==> src/rtl/fp_pkg.sv <==
// Shared single-precision field widths, constants, FSM state type and unpacked-float struct
// for the floating-point scaling units.
package fp_pkg;

    localparam int unsigned SIGN_W   = 1;
    localparam int unsigned EXP_W    = 8;
    localparam int unsigned MANT_W   = 23;
    localparam int unsigned FP_W     = SIGN_W + EXP_W + MANT_W;
    localparam int unsigned EXP_BIAS = 127;
    localparam int unsigned EXP_MAX  = 255;

    typedef enum logic [1:0] {
        IDLE  = 2'd0,
        CALC  = 2'd1,
        SHIFT = 2'd2,
        DONE  = 2'd3
    } fp_state_e;

    typedef struct packed {
        logic              sign;
        logic [EXP_W-1:0]  exp;
        logic [MANT_W-1:0] mant;
        logic              is_zero;
        logic              is_sub;
        logic              is_inf;
        logic              is_nan;
    } fp_unpacked_t;

endpackage

==> src/rtl/fp_unpack.sv <==
// Combinational IEEE-754 single split into sign/exponent/mantissa plus class flags.
module fp_unpack
    import fp_pkg::*;
(
    input  logic [FP_W-1:0] word,
    output fp_unpacked_t    fp_c
);

    logic exp_all_zero;
    logic exp_all_ones;
    logic mant_zero;

    assign exp_all_zero = (word[FP_W-2 -: EXP_W] == '0);
    assign exp_all_ones = (word[FP_W-2 -: EXP_W] == EXP_W'(EXP_MAX));
    assign mant_zero    = (word[MANT_W-1:0] == '0);

    always_comb begin
        fp_c         = '0;
        fp_c.sign    = word[FP_W-1];
        fp_c.exp     = word[FP_W-2 -: EXP_W];
        fp_c.mant    = word[MANT_W-1:0];
        fp_c.is_zero = exp_all_zero &  mant_zero;
        fp_c.is_sub  = exp_all_zero & ~mant_zero;
        fp_c.is_inf  = exp_all_ones &  mant_zero;
        fp_c.is_nan  = exp_all_ones & ~mant_zero;
    end

endmodule

==> src/rtl/fp_mul_pow2.sv <==
// Multi-cycle scaling of an IEEE-754 single by 2^n (n = signed datab[7:0]).
// Define FP_MUL_POW2_DENORM_EN to produce subnormal results by serial right shifting.
module fp_mul_pow2
    import fp_pkg::*;
#(
    parameter int unsigned SHIFT_MAX = 24
) (
    input  logic            clk,
    input  logic            reset,
    input  logic            clk_en,
    input  logic            start,
    input  logic [FP_W-1:0] dataa,
    input  logic [FP_W-1:0] datab,
    output logic            done,
    output logic [FP_W-1:0] result
);

    if (SHIFT_MAX < 1) begin : g_bad_shift_max
        $error("SHIFT_MAX must be at least 1");
    end

    fp_state_e         state_q;
    fp_state_e         state_d;
    logic [FP_W-1:0]   op_q;
    logic [EXP_W-1:0]  n_q;
    logic [FP_W-1:0]   pend_q;
    fp_unpacked_t      unp_c;
    logic signed [9:0] e_sum_c;
    logic [FP_W-1:0]   calc_res_c;
    logic              to_shift_c;
    logic              unused_datab_hi;

    assign unused_datab_hi = ^datab[FP_W-1:EXP_W];

    fp_unpack u_unpack (
        .word (op_q),
        .fp_c (unp_c)
    );

    // Biased exponent plus sign-extended scale, wide enough for -128..382.
    assign e_sum_c = $signed({2'b00, unp_c.exp}) + $signed({{2{n_q[EXP_W-1]}}, n_q});

    // Result class selection evaluated while in CALC.
    always_comb begin
        calc_res_c = '0;
        to_shift_c = 1'b0;
        if (unp_c.is_inf || unp_c.is_nan) begin
            calc_res_c = op_q;
        end else if (unp_c.is_zero || unp_c.is_sub) begin
            calc_res_c = {unp_c.sign, 31'b0};
        end else if (e_sum_c >= $signed(10'(EXP_MAX))) begin
            calc_res_c = {unp_c.sign, EXP_W'(EXP_MAX), 23'b0};
        end else if (e_sum_c >= 10'sd1) begin
            calc_res_c = {unp_c.sign, e_sum_c[EXP_W-1:0], unp_c.mant};
        end else begin
            calc_res_c = {unp_c.sign, 31'b0};
`ifdef FP_MUL_POW2_DENORM_EN
            to_shift_c = 1'b1;
`endif
        end
    end

`ifdef FP_MUL_POW2_DENORM_EN
    localparam int unsigned CNT_W = $clog2(SHIFT_MAX + 1);

    logic [CNT_W-1:0]  cnt_q;
    logic [MANT_W:0]   sig_q;
    logic              kill_q;
    logic [9:0]        shift_amt_c;
    logic              last_shift_c;
    logic [FP_W-1:0]   denorm_res_c;

    assign shift_amt_c  = 10'(10'sd1 - e_sum_c);
    assign last_shift_c = (cnt_q == CNT_W'(1));
    // Value of the word once the final shift of this cycle has been applied.
    assign denorm_res_c = kill_q ? {unp_c.sign, 31'b0}
                                 : {unp_c.sign, 8'h00, sig_q[MANT_W:1]};

    always_ff @(posedge clk or posedge reset) begin
        if (reset) begin
            cnt_q  <= '0;
            sig_q  <= '0;
            kill_q <= 1'b0;
        end else if (clk_en) begin
            if (state_q == CALC && to_shift_c) begin
                sig_q <= {1'b1, unp_c.mant};
                if (shift_amt_c >= 10'(SHIFT_MAX)) begin
                    cnt_q  <= CNT_W'(SHIFT_MAX);
                    kill_q <= 1'b1;
                end else begin
                    cnt_q  <= CNT_W'(shift_amt_c);
                    kill_q <= 1'b0;
                end
            end else if (state_q == SHIFT) begin
                sig_q <= sig_q >> 1;
                cnt_q <= cnt_q - CNT_W'(1);
            end
        end
    end
`endif

    // Next-state logic.
    always_comb begin
        state_d = state_q;
        unique case (state_q)
            IDLE:  if (start) state_d = CALC;
            CALC:  state_d = to_shift_c ? SHIFT : DONE;
`ifdef FP_MUL_POW2_DENORM_EN
            SHIFT: if (last_shift_c) state_d = DONE;
`else
            SHIFT: state_d = DONE;
`endif
            DONE:  state_d = IDLE;
            default: state_d = IDLE;
        endcase
    end

    // State, operand latches and registered outputs; everything holds while clk_en is low.
    always_ff @(posedge clk or posedge reset) begin
        if (reset) begin
            state_q <= IDLE;
            op_q    <= '0;
            n_q     <= '0;
            pend_q  <= '0;
            done    <= 1'b0;
            result  <= '0;
        end else if (clk_en) begin
            state_q <= state_d;
            done    <= (state_q == DONE);
            if (state_q == IDLE && start) begin
                op_q <= dataa;
                n_q  <= datab[EXP_W-1:0];
            end
            if (state_q == CALC) begin
                pend_q <= calc_res_c;
            end
`ifdef FP_MUL_POW2_DENORM_EN
            if (state_q == SHIFT && last_shift_c) begin
                pend_q <= denorm_res_c;
            end
`endif
            if (state_q == DONE) begin
                result <= pend_q;
            end
        end
    end

endmodule

==> config.mk <==
export PLATFORM = asap7
export DESIGN_NAME = fp_mul_pow2
export DESIGN_NICKNAME = d
export VERILOG_FILES = /design/src/rtl/fp_pkg.sv /design/src/rtl/fp_unpack.sv /design/src/rtl/fp_mul_pow2.sv
export SDC_FILE = /design/constraint.sdc
export NUM_CORES = 1
export LEC_CHECK = 0
export CELL_PAD_IN_SITES_DETAIL_PLACEMENT = 1
export CELL_PAD_IN_SITES_GLOBAL_PLACEMENT = 2
export CORE_AREA = 1 1 14.5 14.7
export CORNER = WC
export CTS_CLUSTER_DIAMETER = 25
export CTS_CLUSTER_SIZE = 8
export DETAILED_ROUTE_END_ITERATION = 8
export DIE_AREA = 0 0 15.5 15.7
export DONT_BUFFER_PORTS = 1
export GPL_ROUTABILITY_DRIVEN = 0
export PLACE_DENSITY = 0.85
export SYNTH_ARGS = -nofsm -noshare
export SYNTH_HDL_FRONTEND = slang
export SYNTH_SLANG_ARGS = --single-unit
==> constraint.sdc <==
# times in ps, capacitances in fF
create_clock -name clk -period 900 [get_ports clk]
set_input_delay 180 -clock clk [delete_from_list [all_inputs] [get_ports clk]]
set_output_delay 180 -clock clk [all_outputs]
set_load 2 [all_outputs]
**After elaboration in Yosys (flattened, before gate mapping)**

Index checks and enable logic that the tools add are counted.

- Input bits: 68
- Logic and storage cells: 36
- Register bits: 107

- Add/sub/neg operators: 1
- Eq/ne operators: 5
- Magnitude comparators: 2
- Multiplexer cells: 6
- Reduce and logical (&&, ||, !) cells: 11
- Bitwise operators: 5

Operators by type and width:

| cell | count |
|---|---|
| $mux W31 | 4 |
| $logic_not A23 Y1 | 1 |
| $add A9 B8 Y10 | 1 |
| $ge A10 B2 Y1 const B | 1 |
| $ge A10 B9 Y1 const B | 1 |
| $eq A8 B8 Y1 const B | 1 |
| $logic_not A8 Y1 | 1 |
| $reduce_and A2 Y1 | 4 |
| $pmux W2 S3 | 1 |
| $and A1 B1 Y1 | 4 |
| $eq A2 B2 Y1 const B | 2 |
| $eq A2 B1 Y1 const B | 1 |
| $logic_not A2 Y1 | 1 |
| $logic_or A1 B1 Y1 | 2 |
| $mux W2 | 1 |
| $ne A2 B2 Y1 const B | 1 |
| $reduce_or A2 Y1 | 1 |
| $logic_and A1 B1 Y1 | 1 |
| $not A1 Y1 | 1 |

**Depth between registers and ports, before layout**

- Depth after elaboration: 6
- Mapped depth: 11

**By module**

A second synthesis with hierarchy kept.

- Cell total of the unflattened synthesis: 582
- Area, all modules: 84.039 µm²

By module, submodules not included:

| module | cells an instance | area an instance (µm²) | times used |
|---|---|---|---|
| fp_mul_pow2 | 529 | 79.403 | 1 |
| fp_unpack | 53 | 4.636 | 1 |

**Worst setup path after synthesis**

OpenSTA, ideal clock, no wires.

- Path type: reg-to-reg
- Start: register op_q[24]
- End: register pend_q[0]
- Required time: 860.9 ps
- Period minus slack after synthesis: 649.0 ps
- Buffers on the path: 1
- Path slack: 251.0 ps
- Stages on the path, launching flop included: 11
- Arrival: 609.9 ps
- Path through: DFFASRHQNx1 OA22x2 OA211x2 OR5x1 OR3x1 OA211x2 XNOR2x1 AND5x1 OA31x2 BUFx12f AOI211x1

- Cells in the longest elaborated chain, start to end: 6
- Elaborated cells between the ends (all ways): 15

Ends and longest elaborated chain:

| element | RTL line | text |
|---|---|---|
| start: declaration | fp_mul_pow2.sv:24 | `logic [FP_W-1:0] op_q;` |
| start signal: assignment | fp_mul_pow2.sv:131 | `op_q <= dataa;` |
| $add A9 B8 Y10 | fp_mul_pow2.sv:41 | `assign e_sum_c = $signed({2'b00, unp_c.exp}) + $signed({{2{n_q[EXP_W-1]}}, n_q});` |
| $ge A10 B2 Y1 | fp_mul_pow2.sv:53 | `end else if (e_sum_c >= 10'sd1) begin` |
| $mux W31 | fp_mul_pow2.sv:53 |  |
| $mux W31 | fp_mul_pow2.sv:51 | `end else if (e_sum_c >= $signed(10'(EXP_MAX))) begin` |
| $mux W31 | fp_mul_pow2.sv:49 | `end else if (unp_c.is_zero \|\| unp_c.is_sub) begin` |
| $mux W31 * | fp_mul_pow2.sv:47 | `if (unp_c.is_inf \|\| unp_c.is_nan) begin` |
| end signal: assignment | fp_mul_pow2.sv:135 | `pend_q <= calc_res_c;` |
| end: declaration | fp_mul_pow2.sv:26 | `logic [FP_W-1:0] pend_q;` |

Every way passes the cells marked *; elsewhere a longest branch is shown, timed or not.
A chain may end at the register's enable or synchronous reset.

**Final worst setup path**

- Start: register op_q[25]
- End: register pend_q[9]

Same word-level chain as after synthesis.

==> results.ini <==
[outcome]
status = finished clean

[layout]
stdcell_count = 664
regArea_um2 = 40.6
drive_gt1_share_pct = 28.7
multi_input_area_um2 = 30.5
area_growth_pct = 9.02
antennaDiodeCount = 0
fill_cells = 1077
utilization_pct = 45.8
nets = 629

[grt]
grt_pass1_vias = 4165
grt_overflow_total = 0
grt_max_degree = 58
grt_pass1_wl_um = 2200
track_usage_pct = 7.05

[pwr]
peakVddDrop_mv = 1.44
leakage_nw = 699
pwr_density_cell_nw_per_um2 = 6390

[die]
die_x_um = 15.5
ios = 101
fp.dieH_um = 15.7
rows = 50
start_util_pct = 42.0
core_um2 = 182
die-area_um2 = 243

[clock_tree]
cts_resized = 0
clock-root-buffer = BUFx4
clock-sinks = 107
clock_latency_ps = 97
htreeDepth = 3
clockBufferDepth = 2
postCtsSetupRepairBufs = 0
cts_tree = done
cts_hold_buf = 0
clk_pin_slew_ps = 45
cts_buffers = 9

[synthesis]
yosys_warnings = 1
synth.avg_cell_area_um2 = 0.163
ys_seq_area_share_pct = 53.2
netlist_area_um2 = 76.3
synth.largest_area_cell = DFFASRHQNx1
yosys-top-cells-count = DFFASRHQNx1 (107), OA21x2 (79), NAND2x1 (74), INVx1 (46), AND2x2 (30)
synthTopCellsByArea = DFFASRHQNx1 (53%), OA21x2 (11%), NAND2x1 (8.5%), AOI211x1 (5.3%), AND2x2 (3.4%)
synth-seq-cells = 107
yosysUniqueCellTypes = 34
synth_top_area_share_pct = 53.2
netlist_instances = 468
synth_ff_type = DFFASRHQNx1
yosysMostFrequentCell = DFFASRHQNx1
async_flop_share_pct = 100

[drt]
drc = 0
routed_wl_um = 1370
viasPerCell = 6.64
firstDrtPassIters = 4
drt_iter0_drc = 95
ant_nets = 0
vias = 4407
wire_per_inst_um = 2.06

[place]
hpwl_um = 957
io_buffers = 0
place_inst = 649

[critical_path]
worstPathArrival_ps = 836
critical_path_class = reg2reg
setup.worst_path.end_class = flip-flop
startpoint_type = flip-flop
path_max_fanout = 23
cp.required_ps = 983

[timing]
tightest_slew_ps = 230
skew_ps = 7.33
hold_viol = 0
slew_violations = 0
fmax_mhz = 1330
slew_headroom_pct = 28.2
fin_tns_setup_ps = 0
finalSetupViolations = 0
period_needed_ps = 752
finalCritPeriodShare_pct = 83.6
rsz0062_at_grt = false

[hold_path]
min_path_type = in2reg

[run]
cap_violations = 0

[logic make-up after synthesis]
logic type | share of synthesized area, %
xor+xnor | 2.96
fa+ha+maj | 0.611
simple gates | 15.1
other cells | 0.0573
flops | 53.2
buf+inv | 6.76
compound gates | 21.4
[worst paths after layout]
kind | end | slack (ps) | depth (start not counted) | startpoint
max in group asynchronous | result[15] | 602 | 2 | reset
worst min register to register | pend_q[30] | 86 | 1 | pend_q[30]
min in group asynchronous | result[10] | 85 | 1 | reset
worst min-delay path | n_q[3] | 83 | 1 | datab[3]
worst max-delay path | pend_q[9] | 148 | 9 | op_q[25]
worst max register to register | pend_q[9] | 148 | 9 | op_q[25]
[critical path: stages (launching register included)]
cell	delay, ps
DFFASRHQNx1	144
OA22x2	61
OA211x2	54
OR5x1	87
OR3x1	49
OA211x2	60
XNOR2x1	36
AND5x1	68
OA31x2	121
AOI211x1	49
[metal layers]
layer  up-vias  track usage (%)  routed length [um]
M1        1614                -                   -
M7           -                0                   0
M2        2550             15.8                 541
M5           0             2.63                  56
M4          56             2.53                  98
M3         187             13.7                 671
M6           0                0                   0
[where the power goes]
part	internal (mW)	switching (mW)
Combinational	0.122	0.109
Clock	0.0283	0.0346
Sequential	0.193	0.0439
[sequential cells by signal (all words and copies together) (netlist names)]
signal and flops:
result 32, n_q 8, done 1, pend_q 32
state_q 2, op_q 32
[layout by cell type, fill, tap and decap left out, types with 8 or more instances in the layout]
master and instances:
DFFASRHQNx1 107, TIEHIx1 107, OA21x2 79, NAND2x1 74, INVx1 45, AND2x2 30
AOI211x1 23, XNOR2x2 11, AO21x1 11, BUFx4 9, AOI22x1 8
[stage by stage]
stage	setup WS, ps	area, um^2	power, mW	hold WS (ps)
after detailed placement	153	81.3	0.474	87.1
after global routing	127	83.2	0.554	72.3
after global placement	163	81.3	0.469	86.7
final	148	83.2	0.531	83.5
after CTS	146	83.2	0.536	78.6
after floorplan	216	80.9	0.458	83.7
[cell type report]
class | count | share of cell area, %
repair buffers | 7 | 0.683
multi-input cells | 282 | 36.7
clock buffers | 13 | 2.02
flip-flops and latches | 107 | 48.8
tie cells | 107 | 5.63
well taps | 100 | 3.51
inverters | 46 | 2.47
clock inverters | 2 | 0.228
No activity file was read; power rests on OpenSTA's default activity.
